--- src/rtl/cpu_ctrl_pkg.sv ---
// Shared definitions for the hardwired control unit: FSM states, opcodes and IR field positions.
package cpu_ctrl_pkg;

  typedef enum logic [2:0] {
    StIdle,
    StT0,
    StT1,
    StT2,
    StT3,
    StT4,
    StT5,
    StHalt
  } state_e;

  localparam logic [4:0] OP_NOP  = 5'b00000;
  localparam logic [4:0] OP_ADD  = 5'b00011;
  localparam logic [4:0] OP_SUB  = 5'b00100;
  localparam logic [4:0] OP_AND  = 5'b00101;
  localparam logic [4:0] OP_OR   = 5'b00110;
  localparam logic [4:0] OP_SHR  = 5'b00111;
  localparam logic [4:0] OP_SHL  = 5'b01000;
  localparam logic [4:0] OP_ROR  = 5'b01001;
  localparam logic [4:0] OP_ROL  = 5'b01010;
  localparam logic [4:0] OP_HALT = 5'b11011;

  localparam int unsigned OPCODE_MSB = 31;
  localparam int unsigned OPCODE_LSB = 27;
  localparam int unsigned RA_MSB     = 26;
  localparam int unsigned RA_LSB     = 23;
  localparam int unsigned RB_MSB     = 22;
  localparam int unsigned RB_LSB     = 19;
  localparam int unsigned RC_MSB     = 18;
  localparam int unsigned RC_LSB     = 15;

  function automatic logic is_alu_op(input logic [4:0] op);
    return op inside {OP_ADD, OP_SUB, OP_AND, OP_OR, OP_SHR, OP_SHL, OP_ROR, OP_ROL};
  endfunction

endpackage

--- src/rtl/reg_select_decoder.sv ---
// Decodes a 4-bit register number plus enable into a one-hot register select vector.
module reg_select_decoder #(
  parameter int unsigned NREG = 16
) (
  input  logic [3:0]      i_sel,
  input  logic            i_en,
  output logic [NREG-1:0] o_onehot
);

  always_comb begin
    o_onehot = '0;
    for (int unsigned i = 0; i < NREG; i++) begin
      o_onehot[i] = i_en && (i_sel == 4'(i));
    end
  end

endmodule

--- src/rtl/control_sequencer.sv ---
// Hardwired fetch/decode/execute sequencer driving the DataPath strobes.
// Optional illegal-opcode trap enabled by defining CTRL_ILLEGAL_TRAP_EN.
module control_sequencer
  import cpu_ctrl_pkg::*;
#(
  parameter int unsigned NREG  = 16,
  parameter int unsigned CNT_W = 16
) (
  input  logic             clk,
  input  logic             clear,
  input  logic             run,
  input  logic [31:0]      IR,
  output logic             PCout,
  output logic             Zlowout,
  output logic             MDRout,
  output logic             MARin,
  output logic             Zin,
  output logic             PCin,
  output logic             MDRin,
  output logic             IRin,
  output logic             Yin,
  output logic             IncPC,
  output logic             Read,
  output logic [4:0]       Operator,
  output logic [NREG-1:0]  Rin,
  output logic [NREG-1:0]  Rout,
  output logic             halted,
  output logic             illegal,
  output logic [CNT_W-1:0] instr_count
);

  state_e           r_state, w_state_d;
  logic [CNT_W-1:0] r_count, w_count_d;

  logic [4:0] w_opcode;
  logic [3:0] w_ra, w_rb, w_rc, w_rout_sel;
  logic       w_is_alu, w_is_nop, w_is_halt;
  logic       w_rin_en, w_rout_en;
  logic       w_unused_ir;

  assign w_opcode    = IR[OPCODE_MSB:OPCODE_LSB];
  assign w_ra        = IR[RA_MSB:RA_LSB];
  assign w_rb        = IR[RB_MSB:RB_LSB];
  assign w_rc        = IR[RC_MSB:RC_LSB];
  assign w_is_alu    = is_alu_op(w_opcode);
  assign w_is_nop    = (w_opcode == OP_NOP);
  assign w_is_halt   = (w_opcode == OP_HALT);
  assign w_unused_ir = ^IR[RC_LSB-1:0];

`ifdef CTRL_ILLEGAL_TRAP_EN
  logic r_illegal, w_illegal_d;
  assign illegal = r_illegal;
`else
  assign illegal = 1'b0;
`endif

  always_ff @(posedge clk) begin
    if (clear) begin
      r_state <= StIdle;
      r_count <= '0;
    end else begin
      r_state <= w_state_d;
      r_count <= w_count_d;
    end
  end

`ifdef CTRL_ILLEGAL_TRAP_EN
  always_ff @(posedge clk) begin
    if (clear) r_illegal <= 1'b0;
    else       r_illegal <= w_illegal_d;
  end
`endif

  always_comb begin
    w_state_d = r_state;
    w_count_d = r_count;
`ifdef CTRL_ILLEGAL_TRAP_EN
    w_illegal_d = r_illegal;
`endif
    unique case (r_state)
      StIdle: if (run) w_state_d = StT0;
      StT0:   w_state_d = StT1;
      StT1:   w_state_d = StT2;
      StT2:   w_state_d = StT3;
      StT3: begin
        if (w_is_alu) begin
          w_state_d = StT4;
        end else if (w_is_halt) begin
          w_state_d = StHalt;
        end else if (w_is_nop) begin
          w_count_d = r_count + CNT_W'(1);
          w_state_d = run ? StT0 : StIdle;
        end else begin
`ifdef CTRL_ILLEGAL_TRAP_EN
          w_state_d   = StHalt;
          w_illegal_d = 1'b1;
`else
          // Illegal opcode retires like NOP but is not counted.
          w_state_d = run ? StT0 : StIdle;
`endif
        end
      end
      StT4: w_state_d = StT5;
      StT5: begin
        w_count_d = r_count + CNT_W'(1);
        w_state_d = run ? StT0 : StIdle;
      end
      StHalt:  w_state_d = StHalt;
      default: w_state_d = StIdle;
    endcase
  end

  always_comb begin
    PCout      = 1'b0;
    Zlowout    = 1'b0;
    MDRout     = 1'b0;
    MARin      = 1'b0;
    Zin        = 1'b0;
    PCin       = 1'b0;
    MDRin      = 1'b0;
    IRin       = 1'b0;
    Yin        = 1'b0;
    IncPC      = 1'b0;
    Read       = 1'b0;
    Operator   = 5'b00000;
    w_rin_en   = 1'b0;
    w_rout_en  = 1'b0;
    w_rout_sel = w_rb;
    unique case (r_state)
      StT0: begin
        PCout = 1'b1;
        MARin = 1'b1;
        IncPC = 1'b1;
        Zin   = 1'b1;
      end
      StT1: begin
        Zlowout = 1'b1;
        PCin    = 1'b1;
        Read    = 1'b1;
        MDRin   = 1'b1;
      end
      StT2: begin
        MDRout = 1'b1;
        IRin   = 1'b1;
      end
      StT3: begin
        if (w_is_alu) begin
          w_rout_en = 1'b1;
          Yin       = 1'b1;
        end
      end
      StT4: begin
        w_rout_en  = 1'b1;
        w_rout_sel = w_rc;
        Operator   = w_opcode;
        Zin        = 1'b1;
      end
      StT5: begin
        Zlowout  = 1'b1;
        w_rin_en = 1'b1;
      end
      default: ;
    endcase
  end

  assign halted      = (r_state == StHalt);
  assign instr_count = r_count;

  reg_select_decoder #(
    .NREG(NREG)
  ) u_rin_dec (
    .i_sel    (w_ra),
    .i_en     (w_rin_en),
    .o_onehot (Rin)
  );

  reg_select_decoder #(
    .NREG(NREG)
  ) u_rout_dec (
    .i_sel    (w_rout_sel),
    .i_en     (w_rout_en),
    .o_onehot (Rout)
  );

endmodule

--- config.mk ---
export PLATFORM = ihp-sg13g2
export DESIGN_NAME = control_sequencer
export DESIGN_NICKNAME = d
export VERILOG_FILES = /design/src/rtl/cpu_ctrl_pkg.sv /design/src/rtl/reg_select_decoder.sv /design/src/rtl/control_sequencer.sv
export SDC_FILE = /design/constraint.sdc
export NUM_CORES = 1
export LEC_CHECK = 0
export ABC_AREA = 1
export BUFFER_PORTS_ARGS = -buffer_cell sg13g2_buf_1
export CAP_MARGIN = 20
export CORE_UTILIZATION = 44
export DETAILED_ROUTE_END_ITERATION = 10
export PLACE_DENSITY = 0.81
export SLEW_MARGIN = 15
export SYNTH_ARGS = -nofsm -noshare
export SYNTH_HDL_FRONTEND = slang
export SYNTH_SLANG_ARGS = --single-unit
export TNS_END_PERCENT = 5
--- constraint.sdc ---
create_clock -name clk -period 1.72 [get_ports clk]
set_clock_uncertainty 0.2 [all_clocks]
set_input_delay 0.086 -clock clk [delete_from_list [all_inputs] [get_ports clk]]
set_output_delay 0.086 -clock clk [all_outputs]
set_load 0.03 [all_outputs]
--- ihp-sg13g2_excerpts/config.mk ---
# Some lines of ihp-sg13g2/config.mk
# The design's config.mk overrides what is set with ?=.
export DONT_USE_CELLS += \
sg13g2_lgcp_1 \
sg13g2_sighold \
sg13g2_slgcp_1 \
sg13g2_dfrbp_2
export IO_PLACER_V ?= Metal2
export IO_PLACER_H ?= Metal3
export CORE_MARGIN ?= 17.5
export PLACE_DENSITY ?= 0.65
export MIN_ROUTING_LAYER    ?= Metal2
export MAX_ROUTING_LAYER    ?= Metal5
--- ihp-sg13g2_excerpts/tech.lef ---
# Some lines of ihp-sg13g2/lef/sg13g2_tech.lef
LAYER Metal2
  TYPE ROUTING ;
  DIRECTION VERTICAL ;
  PITCH 0.48 ;
  WIDTH 0.20 ;
END Metal2
LAYER Metal3
  TYPE ROUTING ;
  DIRECTION HORIZONTAL ;
  PITCH 0.42 ;
  WIDTH 0.20 ;
END Metal3
LAYER Metal4
  TYPE ROUTING ;
  DIRECTION VERTICAL ;
  PITCH 0.48 ;
  WIDTH 0.20 ;
END Metal4
LAYER Metal5
  TYPE ROUTING ;
  DIRECTION HORIZONTAL ;
  PITCH 0.42 ;
  WIDTH 0.20 ;
END Metal5
# Some lines of ihp-sg13g2/lef/sg13g2_stdcell.lef
SITE CoreSite
  CLASS CORE ;
  SIZE 0.48 BY 3.78 ;
END CoreSite
--- ihp-sg13g2_excerpts/setRC.tcl ---
# Some lines of ihp-sg13g2/setRC.tcl
# Resistance in kohm and capacitance in pF, per um of wire. Final timing uses extracted values instead.
set_layer_rc -layer Metal2 -resistance 2.53519E-03 -capacitance 1.69121E-04
set_layer_rc -layer Metal3 -resistance 1.54329E-03 -capacitance 1.82832E-04
set_layer_rc -layer Metal4 -resistance 6.31424E-04 -capacitance 1.66454E-04
set_layer_rc -layer Metal5 -resistance 6.84051E-04 -capacitance 8.57431E-05
set_wire_rc -signal -resistance 2.07259E-03 -capacitance 1.73072E-04
set_wire_rc -clock -resistance 2.48603E-03 -capacitance 1.44812E-04
--- ihp-sg13g2_excerpts/cells.lib ---
/* Parts of the Liberty data used for synthesis and timing (excerpt, values as in the source). It
   holds, for a selection of cell families, the type with the most instances after synthesis (run
   1). It also covers part of the worst setup path after layout (run 1). Some of that path's arcs
   have their delay table, with only the index points near the path's slews and loads. Where several
   tables fit an arc's edges, the slowest sets its delay; tables that set no delay on this path are
   left out. The other tables are samples, cut to their first index points. Other cells, attributes
   and tables are omitted. */
/* ihp-sg13g2/lib/sg13g2_stdcell_typ_1p20V_25C.lib */
library (sg13g2_stdcell_typ_1p20V_25C) {
  delay_model : table_lookup;
  capacitive_load_unit (1,pf);
  leakage_power_unit : "1pW";
  time_unit : "1ns";
  voltage_unit : "1V";
  nom_temperature : 25;
  nom_voltage : 1.2;
  operating_conditions (sg13g2_stdcell_typ_1p20V_25C) {
    process : 1;
    temperature : 25;
    voltage : 1.2;
  }
  power_lut_template (POWER_7x7ds1) {
    variable_1 : input_transition_time;
    variable_2 : total_output_net_capacitance;
  }
  lu_table_template (TIMING_DELAY_7x7ds1) {
    variable_1 : input_net_transition;
    variable_2 : total_output_net_capacitance;
  }
  cell (sg13g2_buf_2) {
    area : 9.072;
    pin (X) {
      direction : "output";
      function : "A";
      timing () {
        related_pin : "A";
        timing_sense : positive_unate;
        timing_type : combinational;
        cell_rise (TIMING_DELAY_7x7ds1) {
          index_1 ("0.0966, 0.174");
          index_2 ("0.001, 0.0468, 0.078");
          values ( \
            "0.0935084, 0.164723, 0.20844", \
            "0.117733, 0.190429, 0.234213" \
          );
        }
      }
    }
    pin (A) {
      direction : "input";
      capacitance : 0.00261926;
    }
  }
  cell (sg13g2_dfrbpq_2) {
    area : 50.8032;
    pin (Q) {
      direction : "output";
      function : "IQ";
      timing () {
        related_pin : "CLK";
        timing_sense : non_unate;
        timing_type : rising_edge;
        cell_rise (TIMING_DELAY_7x7ds1) {
          index_1 ("0.0186, 0.0966, 0.174");
          index_2 ("0.001, 0.0468, 0.078");
          values ( \
            "0.167479, 0.239245, 0.282804", \
            "0.205028, 0.276785, 0.320311", \
            "0.230715, 0.302456, 0.345941" \
          );
        }
      }
    }
    pin (CLK) {
      direction : "input";
      capacitance : 0.00277906;
    }
    pin (D) {
      direction : "input";
      capacitance : 0.00142328;
    }
    pin (RESET_B) {
      direction : "input";
      capacitance : 0.00513072;
    }
    ff (IQ,IQN) {
      clear : "RESET_B'";
      clocked_on : "CLK";
      next_state : "D";
    }
  }
  cell (sg13g2_inv_1) {
    area : 5.4432;
    cell_leakage_power : 63.0032;
    pin (Y) {
      direction : "output";
      function : "!(A)";
      timing () {
        related_pin : "A";
        timing_sense : negative_unate;
        timing_type : combinational;
        cell_rise (TIMING_DELAY_7x7ds1) {
          index_1 ("0.0966, 0.174");
          index_2 ("0.001, 0.0234, 0.039");
          values ( \
            "0.0398334, 0.127379, 0.172342", \
            "0.0494593, 0.16103, 0.211237" \
          );
        }
        cell_fall (TIMING_DELAY_7x7ds1) {
          index_1 ("0.0186, 0.0966, 0.174");
          index_2 ("0.001, 0.0234");
          values ( \
            "0.0198838, 0.0721482", \
            "0.0396842, 0.11785", \
            "0.0504068, 0.151895" \
          );
        }
      }
    }
    pin (A) {
      direction : "input";
      capacitance : 0.00286745;
    }
  }
  cell (sg13g2_nand2_1) {
    area : 7.2576;
    cell_leakage_power : 81.2456;
    pin (Y) {
      direction : "output";
      function : "!(A*B)";
    }
    pin (A) {
      direction : "input";
      capacitance : 0.00288593;
    }
    pin (B) {
      direction : "input";
      capacitance : 0.00297812;
    }
  }
  cell (sg13g2_nand2b_1) {
    area : 9.072;
    pin (Y) {
      direction : "output";
      function : "!(!A_N*B)";
      timing () {
        related_pin : "B";
        timing_sense : negative_unate;
        timing_type : combinational;
        cell_rise (TIMING_DELAY_7x7ds1) {
          index_1 ("0.0186, 0.0966");
          index_2 ("0.001, 0.0234, 0.039");
          values ( \
            "0.0261567, 0.0904872, 0.133911", \
            "0.0523392, 0.133828, 0.178331" \
          );
        }
      }
    }
    pin (A_N) {
      direction : "input";
      capacitance : 0.00224218;
    }
    pin (B) {
      direction : "input";
      capacitance : 0.00302537;
    }
  }
  cell (sg13g2_nor2_1) {
    area : 7.2576;
    cell_leakage_power : 82.9235;
    pin (Y) {
      direction : "output";
      function : "!(A+B)";
      internal_power () {
        related_pin : "B";
        rise_power (POWER_7x7ds1) {
          index_1 ("0.0186, 0.0966, 0.174");
          index_2 ("0.001, 0.0234");
          values ( \
            "0.00214703, 0.00254861", \
            "0.00206685, 0.00230515", \
            "0.00221496, 0.00228389" \
          );
        }
      }
    }
    pin (A) {
      direction : "input";
      capacitance : 0.00304068;
    }
    pin (B) {
      direction : "input";
      capacitance : 0.00291906;
    }
  }
  cell (sg13g2_nor2_2) {
    area : 10.8864;
    pin (Y) {
      direction : "output";
      function : "!(A+B)";
      timing () {
        related_pin : "B";
        timing_sense : negative_unate;
        timing_type : combinational;
        cell_rise (TIMING_DELAY_7x7ds1) {
          index_1 ("0.0186, 0.0966");
          index_2 ("0.001, 0.0234, 0.039");
          values ( \
            "0.0310609, 0.0993172, 0.144975", \
            "0.0515849, 0.133242, 0.179925" \
          );
        }
      }
    }
    pin (A) {
      direction : "input";
      capacitance : 0.00580332;
    }
    pin (B) {
      direction : "input";
      capacitance : 0.00560432;
    }
  }
  cell (sg13g2_o21ai_1) {
    area : 9.072;
    pin (Y) {
      direction : "output";
      function : "!((A1+A2)*B1)";
      timing () {
        related_pin : "B1";
        timing_sense : negative_unate;
        timing_type : combinational;
        when : "(!A1 * A2)";
        cell_fall (TIMING_DELAY_7x7ds1) {
          index_1 ("0.0186, 0.0966");
          index_2 ("0.001, 0.0234");
          values ( \
            "0.0305325, 0.125421", \
            "0.0513187, 0.164905" \
          );
        }
      }
    }
    pin (A1) {
      direction : "input";
      capacitance : 0.00337155;
    }
    pin (A2) {
      direction : "input";
      capacitance : 0.0033406;
    }
    pin (B1) {
      direction : "input";
      capacitance : 0.00320963;
    }
  }
}
# The excerpt's cells in the synthesized netlist (run 1)

Instances and area:

| library cell     | number | area (µm²) |
|---|---|---|
| nor2_1           | 45     | 326.6 |
| nand2_1          | 28     | 203.2 |
| inv_1            | 25     | 136.1 |
| o21ai_1          | 7      | 63.5 |
| nand2b_1         | 5      | 45.4 |
| nor2_2           | 3      | 32.7 |
| buf_2            | 1      | 9.1 |
| other types (17) | 92     | 1631.1 |
| all cells        | 206    | 2447.6 |

# Slew, load and delay along the final worst setup path (run 1)

Extracted parasitics: loads include the wires, and delays are computed at the effective capacitance, not at the whole load.

Path type: register to output
Launch clock arrival: 0.1842 ns

Arcs:

| library cell | pins     | edge in and out | input wire delay (ns) | input slew (ns) | output load (pF) | cell delay (ns) |
|---|---|---|---|---|---|---|
| dfrbpq_2     | CLK to Q | rise to rise    | 0.0000                | 0.0389          | 0.0234           | 0.2122 |
| inv_1        | A to Y   | rise to fall    | 0.0002                | 0.0592          | 0.0155           | 0.0725 |
| nor2_2       | B to Y   | fall to rise    | 0.0001                | 0.0607          | 0.0179           | 0.0991 |
| nand2_2      | A to Y   | rise to fall    | 0.0002                | 0.0939          | 0.0278           | 0.1182 |
| buf_2        | A to X   | fall to fall    | 0.0002                | 0.1017          | 0.0140           | 0.1167 |
| nand2b_1     | B to Y   | fall to rise    | 0.0001                | 0.0357          | 0.0040           | 0.0410 |
| o21ai_1      | B1 to Y  | rise to fall    | 0.0000                | 0.0333          | 0.0162           | 0.1012 |
| inv_1        | A to Y   | fall to rise    | 0.0001                | 0.1105          | 0.0145           | 0.0967 |
| nand2_2      | B to Y   | rise to fall    | 0.0001                | 0.0814          | 0.0183           | 0.0942 |
| nor2_1       | A to Y   | fall to rise    | 0.0003                | 0.0731          | 0.0106           | 0.1169 |
| buf_2        | A to X   | rise to rise    | 0.0002                | 0.1228          | 0.0391           | 0.1608 |

Arrival time: 1.4163 ns
Data required time: 1.4340 ns
Slack: 0.0177 ns

==> results of run 1 <==
repair_timing:
item,in CTS,in global routing
setup buffers,2,10
setup endpoints to repair,16,20
hold endpoints to repair,6,0
pin swaps,1,7
resized for setup,4,23
hold buffers,2,0
worst min-delay path by stage:
| stage | end | startpoint | slack, ns | depth (start not counted) |
|---|---|---|---|---|
| after floorplan | instr_count[0] | clear | -0.06 | 1 |
| after global placement | instr_count[3] | instr_count[3] | 0.09 | 2 |
| after detailed placement | instr_count[3] | instr_count[3] | 0.10 | 2 |
| after CTS | r_state[1] | IR[29] | 0.08 | 6 |
| after global routing | instr_count[2] | instr_count[2] | 0.13 | 2 |
| final | r_state[1] | IR[29] | 0.10 | 6 |
cell usage after synthesis:
library cell,count
nand3_1,6
nor2_1,45
buf_8,1
nor3_1,32
nor3_2,2
nand2_1,28
nor2b_2,2
nand3b_1,3
tielo,1
nor4_1,1
buf_2,1
and3_1,1
dfrbpq_1,19
tiehi,1
inv_1,25
o21ai_1,7
and2_1,2
nand2_2,1
nand4_1,2
nand2b_1,5
buf_1,9
a21oi_1,2
nor2b_1,7
nor2_2,3
worst reg2reg max path, delay by kind of cell, from the launching register on:
family                 cells  stage delay, ns
AND/OR/NAND/NOR           10            0.96
flip-flops                 1            0.21
buffers and inverters      1            0.11
report_power, final:
group | internal, µW | switching, µW
Sequential | 617 | 10.8
Clock | 108 | 93.9
Combinational | 55.4 | 136
Total | 781 | 241
metrics by stage:
stage / total power, µW / setup slack [ns]
finish: 1020 / 0.0177
global route: 1060 / -0.101
CTS: 1020 / 0.0352
detailed placement: 814 / 0.0895
global placement: 809 / 0.128
floorplan: 769 / -0.00777
layout make-up:
| cell class | instances | area (µm²) | area share [%] |
|---|---|---|---|
| timing repair buffer | 104 | 822 | 24.1 |
| tie | 20 | 145 | 4.26 |
| inverter | 25 | 136 | 3.99 |
| clock inverter | 1 | 5.44 | 0.160 |
| multi-input combinational | 149 | 1290 | 37.9 |
| clock buffer | 5 | 72.6 | 2.13 |
| sequential | 19 | 934 | 27.4 |
cell families (layout without fill, tap and decap cells):
group | count (synthesis) | count (layout)
and+or+nand+nor | 140 | 140
AOI/OAI and AO/OA | 9 | 9
buffers and inverters | 36 | 135
other | 2 | 20
DFF | 19 | 19
metal layers:
layer   global-route usage [%]  routed length, µm  share of wire, %  up-vias
Metal1                       -                  -                 -      877
Metal2                    18.2               3540                58      708
Metal3                    10.3               2570                42       12
Metal4                       0                 34              0.55        0
Metal5                       0                  0                 0        -
flip-flops by register name (all words and copies together), names as in the netlist:
register and count:
instr_count 16, r_state 3
==> flow_summary.toml, run 1 <==
[outcome]
status = "complete, no violations"

[cts]
cts_buffer_depth = 2
cts-buffers-inserted = 5
htree_num_levels = 2
cts.clk_slew.worst_paths_ns = 0.04
clk_latency_ns = 0.18
root_buffer = "buf_4"
cts.sinks = 19
cts_tree = "built"

[pwr]
pwr_density_cell_mw_per_mm2 = 300
peakVddDrop_v = 0.00232
p_leak_uw = 0.131

[finish]
design_area_mm2 = 0.00341
layout-drive-gt1-share_pct = 13.3
fillCellCount = 311
layout_commonest_cell = "buf_1"
nets = 359
layout_common_cells = "81 x buf_1, 43 x nor2_1, 32 x nor3_1"
diodes = 0
fin_cells = 323
area_delta_synth_final_pct = 39.3
final_util_pct = 64.2

[timing]
setup_tns_ns = 0
final_hold_viol_count = 0
max_freq_mhz = 587
drv_slew = 0
setup_viol = 0
rsz0062_at_grt = "true"
period_needed_ns = 1.70
relSlewSlack_pct = 91.2
drv_fanout = 0
tightest_slew_ns = 0.222
post-route-period-util_pct = 99.0
hold_ws_ns = 0.103

[worst_setup_path]
crit_fanout = 8
crit_chain = "inv_1 > nor2_2 > nand2_2 > buf_2 > nand2b_1 > o21ai_1 > inv_1 > nand2_2 > nor2_1 > buf_2"
r2r_end = "instr_count[15]"
startpoint = "r_state[0]"
worstSetupPathType = "flip-flop to output pin"
worstSetupStartpointType = "flip-flop"
r2r_slack_ns = 0.14
cp.required_ns = 1.43
cp-endpoint = "Rout[12]"
critPathTopFamily = "simple AND/OR/NAND/NOR gates"
r2r_start = "r_state[1]"
reg2regPathDepth = 11
cp.buffers_inverters = 4
worst_ep_arrival_time_ns = 1.42
crit_cells = 10
crit_path_top_delay_cell = "dfrbpq_2"
endpoint_kind = "output pin"
max_stage_delay_ns = 0.21

[logic_synthesis]
synth_compound_area_share_pct = 3.34
yosysWarnings = 1
synth_mux_area_share_pct = 0
synth-seq-area-share_pct = 38.0
synthXorXnorAreaFrac_pct = 0
yosys.area.top_type = "dfrbpq_1"
synth_area_leaders = "dfrbpq_1 38%, nor2_1 13%, nor3_1 12%, nand2_1 8.3%, inv_1 5.6%"
ys_types = 24
yosys.area_share.simple_pct = 48.5
synth_comb_area_leader = "simple AND/OR/NAND/NOR gates"
ys_seq_elements = 19
avgSynthCellArea_um2 = 11.9
syn_inst = 206
synth.top_cell.area_share_pct = 38.0
syn_area_mm2 = 0.00245

[drt]
drc_errors = 0
routed_wirelength_mm = 6.14
drt_pre_antenna_iters = 4
drt_iter0_markers = 66
wire_per_inst_um = 19.0
route.vias.total = 1597
antenna_left = 0
viasPerCell = 4.94

[floorplanning]
die_y_um = 110
core-area_mm2 = 0.00531
boundaryPins = 101
n_tap_cell = 0
die_x_um = 110
die-area_mm2 = 0.0120
initial_core_util_pct = 46.1
placementRows = 19

[placement]
place_area_mm2 = 0.00313
port_buffers = 84
gp_congestion = 0.567
dp_hpwl_mm = 5.08
place_inst = 303

[grt]
grt_pass1_wl_mm = 9.26
antenna_found_initial = 0
grtUsageTotal_pct = 6.86
grt_pass1_vias = 1517
overflow = 0
grt_max_degree = 9

[hold_path]
hp-class = "input port to flip-flop"

[job]
cap_violations = 0
Power figures use the tool's default switching activity.
==> inputs of run 2 (changes only) <==
--- a/config.mk
+++ b/config.mk
@@ -8,9 +8,10 @@
 export ABC_AREA = 1
 export BUFFER_PORTS_ARGS = -buffer_cell sg13g2_buf_1
 export CAP_MARGIN = 20
-export CORE_UTILIZATION = 44
+export CORE_UTILIZATION = 45
+export CTS_BUF_LIST = sg13g2_buf_2 sg13g2_buf_4 sg13g2_buf_8
 export DETAILED_ROUTE_END_ITERATION = 10
-export PLACE_DENSITY = 0.81
+export PLACE_DENSITY = 0.83
 export SLEW_MARGIN = 15
 export SYNTH_ARGS = -nofsm -noshare
 export SYNTH_HDL_FRONTEND = slang
==> run 2 against run 1 <==
Compared with the run above:
- register-to-register slack lost 0.09 ns
- first-iteration DRC count grew 3.0%
- count of clock-buffer cells in the layout is the same
- die area shrank 1.5%
- routed wire length grew 2.7%
- global-route usage grew 0.081 points
- combinational power grew 6%
==> flow_summary.toml, run 2 (synthesis results as in run 1) <==
[placement]
gp_congestion = 0.563
dp_hpwl_mm = 5.08
place_inst = 303
port_buffers = 84

[floorplanning]
die_x_um = 109
initial_core_util_pct = 46.4
die_y_um = 109
die-area_mm2 = 0.0118
core-area_mm2 = 0.00527
n_tap_cell = 0
boundaryPins = 101
placementRows = 19

[timing]
post-route-period-util_pct = 97.4
drv_slew = 0
drv_fanout = 0
final_hold_viol_count = 0
tightest_slew_ns = 0.276
rsz0062_at_grt = "true"
setup_viol = 0
relSlewSlack_pct = 89.0
max_freq_mhz = 597
period_needed_ns = 1.68

[cts]
cts.clk_slew.worst_paths_ns = 0.04
root_buffer = "buf_4"
cts_tree = "built"
cts-buffers-inserted = 5
clk_latency_ns = 0.18
htree_num_levels = 2
cts.sinks = 19
cts_buffer_depth = 2

[finish]
layout-drive-gt1-share_pct = 13.4
nets = 365
layout_common_cells = "90 x buf_1, 43 x nor2_1, 31 x nor3_1"
regArea_um2 = 934
largest_register_ff_count = 16
layout_commonest_cell = "buf_1"
fin_cells = 329
multiInputGateArea_mm2 = 0.00130
diodes = 0
area_delta_synth_final_pct = 41.0
fillCellCount = 300

[worst_setup_path]
endpoint_kind = "output pin"
worstSetupPathType = "flip-flop to output pin"
worstSetupStartpointType = "flip-flop"
cp.required_ns = 1.43
worst_ep_arrival_time_ns = 1.39
crit_fanout = 7

[drt]
routed_wirelength_mm = 6.30
viasPerCell = 4.84
route.vias.total = 1591
drt_pre_antenna_iters = 4
wire_per_inst_um = 19.2
drt_iter0_markers = 68
antenna_left = 0
drc_errors = 0

[hold_path]
hp-class = "input port to flip-flop"

[grt]
grtUsageTotal_pct = 6.94
grt_pass1_vias = 1496
antenna_found_initial = 0
grt_pass1_wl_mm = 9.36
overflow = 0
grt_max_degree = 9

[outcome]
status = "complete, no violations"

[pwr]
pwr_density_cell_mw_per_mm2 = 300
peakVddDrop_v = 0.00812
power_uw = 1040
p_leak_uw = 0.127

[job]
cap_violations = 0
==> run 2: cell types whose count changed in the layout (fill, tap and decap cells not counted), sizes merged <==
cell	previous run	this run
buf	107	113
==> run 2: critical path: stages, from the launching register on <==
cell      delay, ns
dfrbpq_2       0.22
inv_1          0.08
nor2_2         0.10
nand2_2        0.11
buf_1          0.09
o21ai_1        0.23
nand2_2        0.15
nor2_1         0.09
buf_2          0.13
==> run 2: final timing paths <==
path	from	endpoint	slack, ns	cells after the start
worst max-delay path	r_state[0]	Rout[5]	0.04	8
worst min-delay path	IR[29]	r_state[2]	0.11	5
worst max register to register	r_state[0]	instr_count[15]	0.05	11
worst min register to register	instr_count[2]	instr_count[2]	0.11	2
==> run 2: metrics by stage <==
step | setup WS, ns | utilization, % | instance area, µm² | hold WS [ns] | setup TNS, ns
floorplan | -0.00777 | - | 2580 | -0.0553 | -0.0554
global placement | 0.127 | 59.4 | 3130 | 0.0923 | 0
detailed placement | 0.0361 | 59.4 | 3130 | 0.102 | 0
CTS | -0.0223 | 62.1 | 3270 | 0.0882 | -0.0437
global route | -0.0696 | 65.4 | 3450 | 0.139 | -0.555
finish | 0.0445 | 65.4 | 3450 | 0.106 | 0
==> run 2: timing repair <==
action / 4_1_cts / 5_1_grt
endpoints found under the hold margin: 6 / 0
endpoints found under the setup margin: 16 / 19
setup buffers: 0 / 18
pin swaps: 0 / 13
gates resized for setup: 15 / 16
hold buffers: 2 / 0
==> run 2: layer usage <==
| metal | track usage (%) | routed length, µm |
|---|---|---|
| Metal2 | 18.8 | 3760 |
| Metal3 | 10.1 | 2400 |
| Metal4 | 0 | 142 |
| Metal5 | 0 | 0 |
==> run 2: area by class of cell <==
| class | count | area share [%] |
|---|---|---|
| inverter | 25 | 4.05 |
| clock inverter | 1 | 0.158 |
| tie | 20 | 4.21 |
| timing repair buffer | 110 | 24.6 |
| clock buffer | 5 | 2.10 |
| multi-input combinational | 149 | 37.8 |
| sequential | 19 | 27.1 |
==> run 2: power by group <==
group / switching, µW / internal, µW / total, µW
Combinational: 144 / 59.6 / 204
Sequential: 11.4 / 617 / 628
Clock: 95.5 / 108 / 204
Total: 251 / 785 / 1040
==> inputs of run 3 (changes only) <==
==> constraint.sdc (replaced) <==
create_clock -name clk -period 1.72 [get_ports clk]
set_clock_uncertainty 0.2 [all_clocks]
set_input_delay 0.086 -clock clk [delete_from_list [all_inputs] [get_ports clk]]
set_output_delay 0.086 -clock clk [all_outputs]
set_load 0.02 [all_outputs]
==> run 3 against run 2 <==
Compared with the run above:
- fmax up 0.88%
- non-clock buffer count is 14 lower
- worst hold slack worse by 0.021 ns
- largest cell class unchanged
- largest power group unchanged
==> flow_summary.toml, run 3 (synthesis results as in run 1) <==
[outcome]
status = "complete, no violations"

[pwr]
switchingPower_uw = 218
p_clk_share_pct = 19.9
pwr-share-comb_pct = 17.2
intPower_uw = 779
seq_power_share_pct = 62.9
peakVddDrop_v = 0.00395
pwr_density_cell_mw_per_mm2 = 298
swShare_pct = 21.9
p_leak_uw = 0.131

[timing]
hold_ws_ns = 0.0853
max_freq_mhz = 602
setup_tns_ns = 0
drv_fanout = 0
tightest_slew_ns = 0.213
rsz0062_at_grt = "true"
final_hold_viol_count = 0
setup_viol = 0
period_needed_ns = 1.66
drv_slew = 0
post-route-period-util_pct = 96.6
relSlewSlack_pct = 91.5

[worst_setup_path]
startpoint = "r_state[1]"
critPathTopFamily = "simple AND/OR/NAND/NOR gates"
endpoint_kind = "flip-flop"
r2r_slack_ns = 0.06
r2r_start = "r_state[1]"
worstSetupPathType = "flip-flop to flip-flop"
crit_cells = 11
reg2regPathDepth = 11
cp.required_ns = 1.58
r2r_end = "instr_count[15]"
worst_ep_arrival_time_ns = 1.52
worstSetupStartpointType = "flip-flop"
cp.buffers_inverters = 2
crit_fanout = 5
max_stage_delay_ns = 0.24
crit_chain = "inv_1 > nor2_2 > nand2_2 > nor2b_2 > nor3_2 > nand4_1 > buf_2 > nor3_2 > nand2_1 > nand2b_1 > nor2b_2"
cp-endpoint = "instr_count[15]"
crit_path_top_delay_cell = "dfrbpq_1"

[drt]
antenna_left = 0
wire_per_inst_um = 18.4
drt_pre_antenna_iters = 4
metal3_length_mm = 2.39
drt_iter0_markers = 82
route.vias.total = 1537
drc_errors = 0
highest_layer = "Metal4"
wl_metal4_um = 63
routed_wirelength_mm = 5.78
viasPerCell = 4.88
metal2Wirelength_mm = 3.33

[hold_path]
hp-class = "input port to flip-flop"

[floorplanning]
boundaryPins = 101
die_x_um = 109
die_y_um = 109
die-area_mm2 = 0.0118
placementRows = 19
initial_core_util_pct = 46.4
n_tap_cell = 0
core-area_mm2 = 0.00527

[cts]
cts_tree = "built"
htree_num_levels = 2
cts.sinks = 19
clk_latency_ns = 0.18
cts.clk_slew.worst_paths_ns = 0.04
cts-buffers-inserted = 5
root_buffer = "buf_4"
cts_buffer_depth = 2

[grt]
antenna_found_initial = 0
grt_pass1_wl_mm = 9.04
grtUsageTotal_pct = 6.57
grt_max_degree = 9
grt_pass1_vias = 1566
overflow = 0

[placement]
place_inst = 304
gp_congestion = 0.562
dp_hpwl_mm = 4.88
port_buffers = 84

[finish]
layout-drive-gt1-share_pct = 12.7
fin_cells = 315
area_delta_synth_final_pct = 36.7
regArea_um2 = 933
diodes = 0
fillCellCount = 313
multiInputGateArea_mm2 = 0.00129
largest_register_ff_count = 16
nets = 351
layout_commonest_cell = "buf_1"
layout_common_cells = "76 x buf_1, 43 x nor2_1, 32 x nor3_1"

[job]
cap_violations = 0
==> run 3: cell types whose count changed in the layout (fill, tap and decap cells not counted), sizes merged <==
cell and delta:
buf -14
==> run 3: tightest hold or removal path: cells and delay by family <==
kind / cells / cell delay, ns
AND/OR/NAND/NOR: 5 / 0.27
buffers and inverters: 1 / 0.07
==> run 3: worst min-delay path by stage <==
stage | from | endpoint | slack [ns] | depth (start not counted)
after floorplan | clear | instr_count[0] | -0.06 | 1
after global placement | instr_count[3] | instr_count[3] | 0.09 | 2
after detailed placement | instr_count[3] | instr_count[3] | 0.09 | 2
after CTS | IR[29] | r_state[1] | 0.08 | 6
after global routing | IR[29] | r_state[1] | 0.13 | 6
final | IR[29] | r_state[1] | 0.09 | 6
==> run 3: routing by layer <==
layer   up-vias  GRT usage [%]
Metal5        -              0
Metal4        0              0
Metal3       14           10.1
Metal2      663           17.2
Metal1      860              -
==> run 3: power by group through the flow <==
stage,Combinational [µW],Sequential [µW],Clock (µW)
floorplan,120,630,0
global placement,159,631,0
detailed placement,162,632,0
CTS,167,625,208
global route,190,628,226
finish,171,628,199
==> run 3: stage by stage <==
stage | util [%] | total power, µW | setup slack (ns) | cell area [µm²]
floorplan | - | 750 | 0.141 | 2580
global placement | 59.6 | 791 | 0.126 | 3140
detailed placement | 59.6 | 794 | 0.102 | 3140
CTS | 62.1 | 1000 | 0.0353 | 3280
global route | 63.4 | 1040 | -0.0589 | 3350
finish | 63.4 | 998 | 0.0592 | 3350
==> run 3: layout make-up <==
cell class                      count  area share [%]
Clock buffer                        5            2.17
Clock inverter                      1           0.163
Inverter                           25            4.12
Multi-Input combinational cell    149            38.7
Sequential cell                    19            27.9
Tie cell                           20            4.34
Timing Repair Buffer               96            22.7
==> run 3: timing repair <==
| item | in CTS | in global routing |
|---|---|---|
| endpoints found under the setup margin | 14 | 20 |
| hold buffers | 2 | 0 |
| setup buffers | 0 | 3 |
| pin swaps | 0 | 2 |
| resized for setup | 12 | 13 |
| hold endpoints to repair | 6 | 0 |
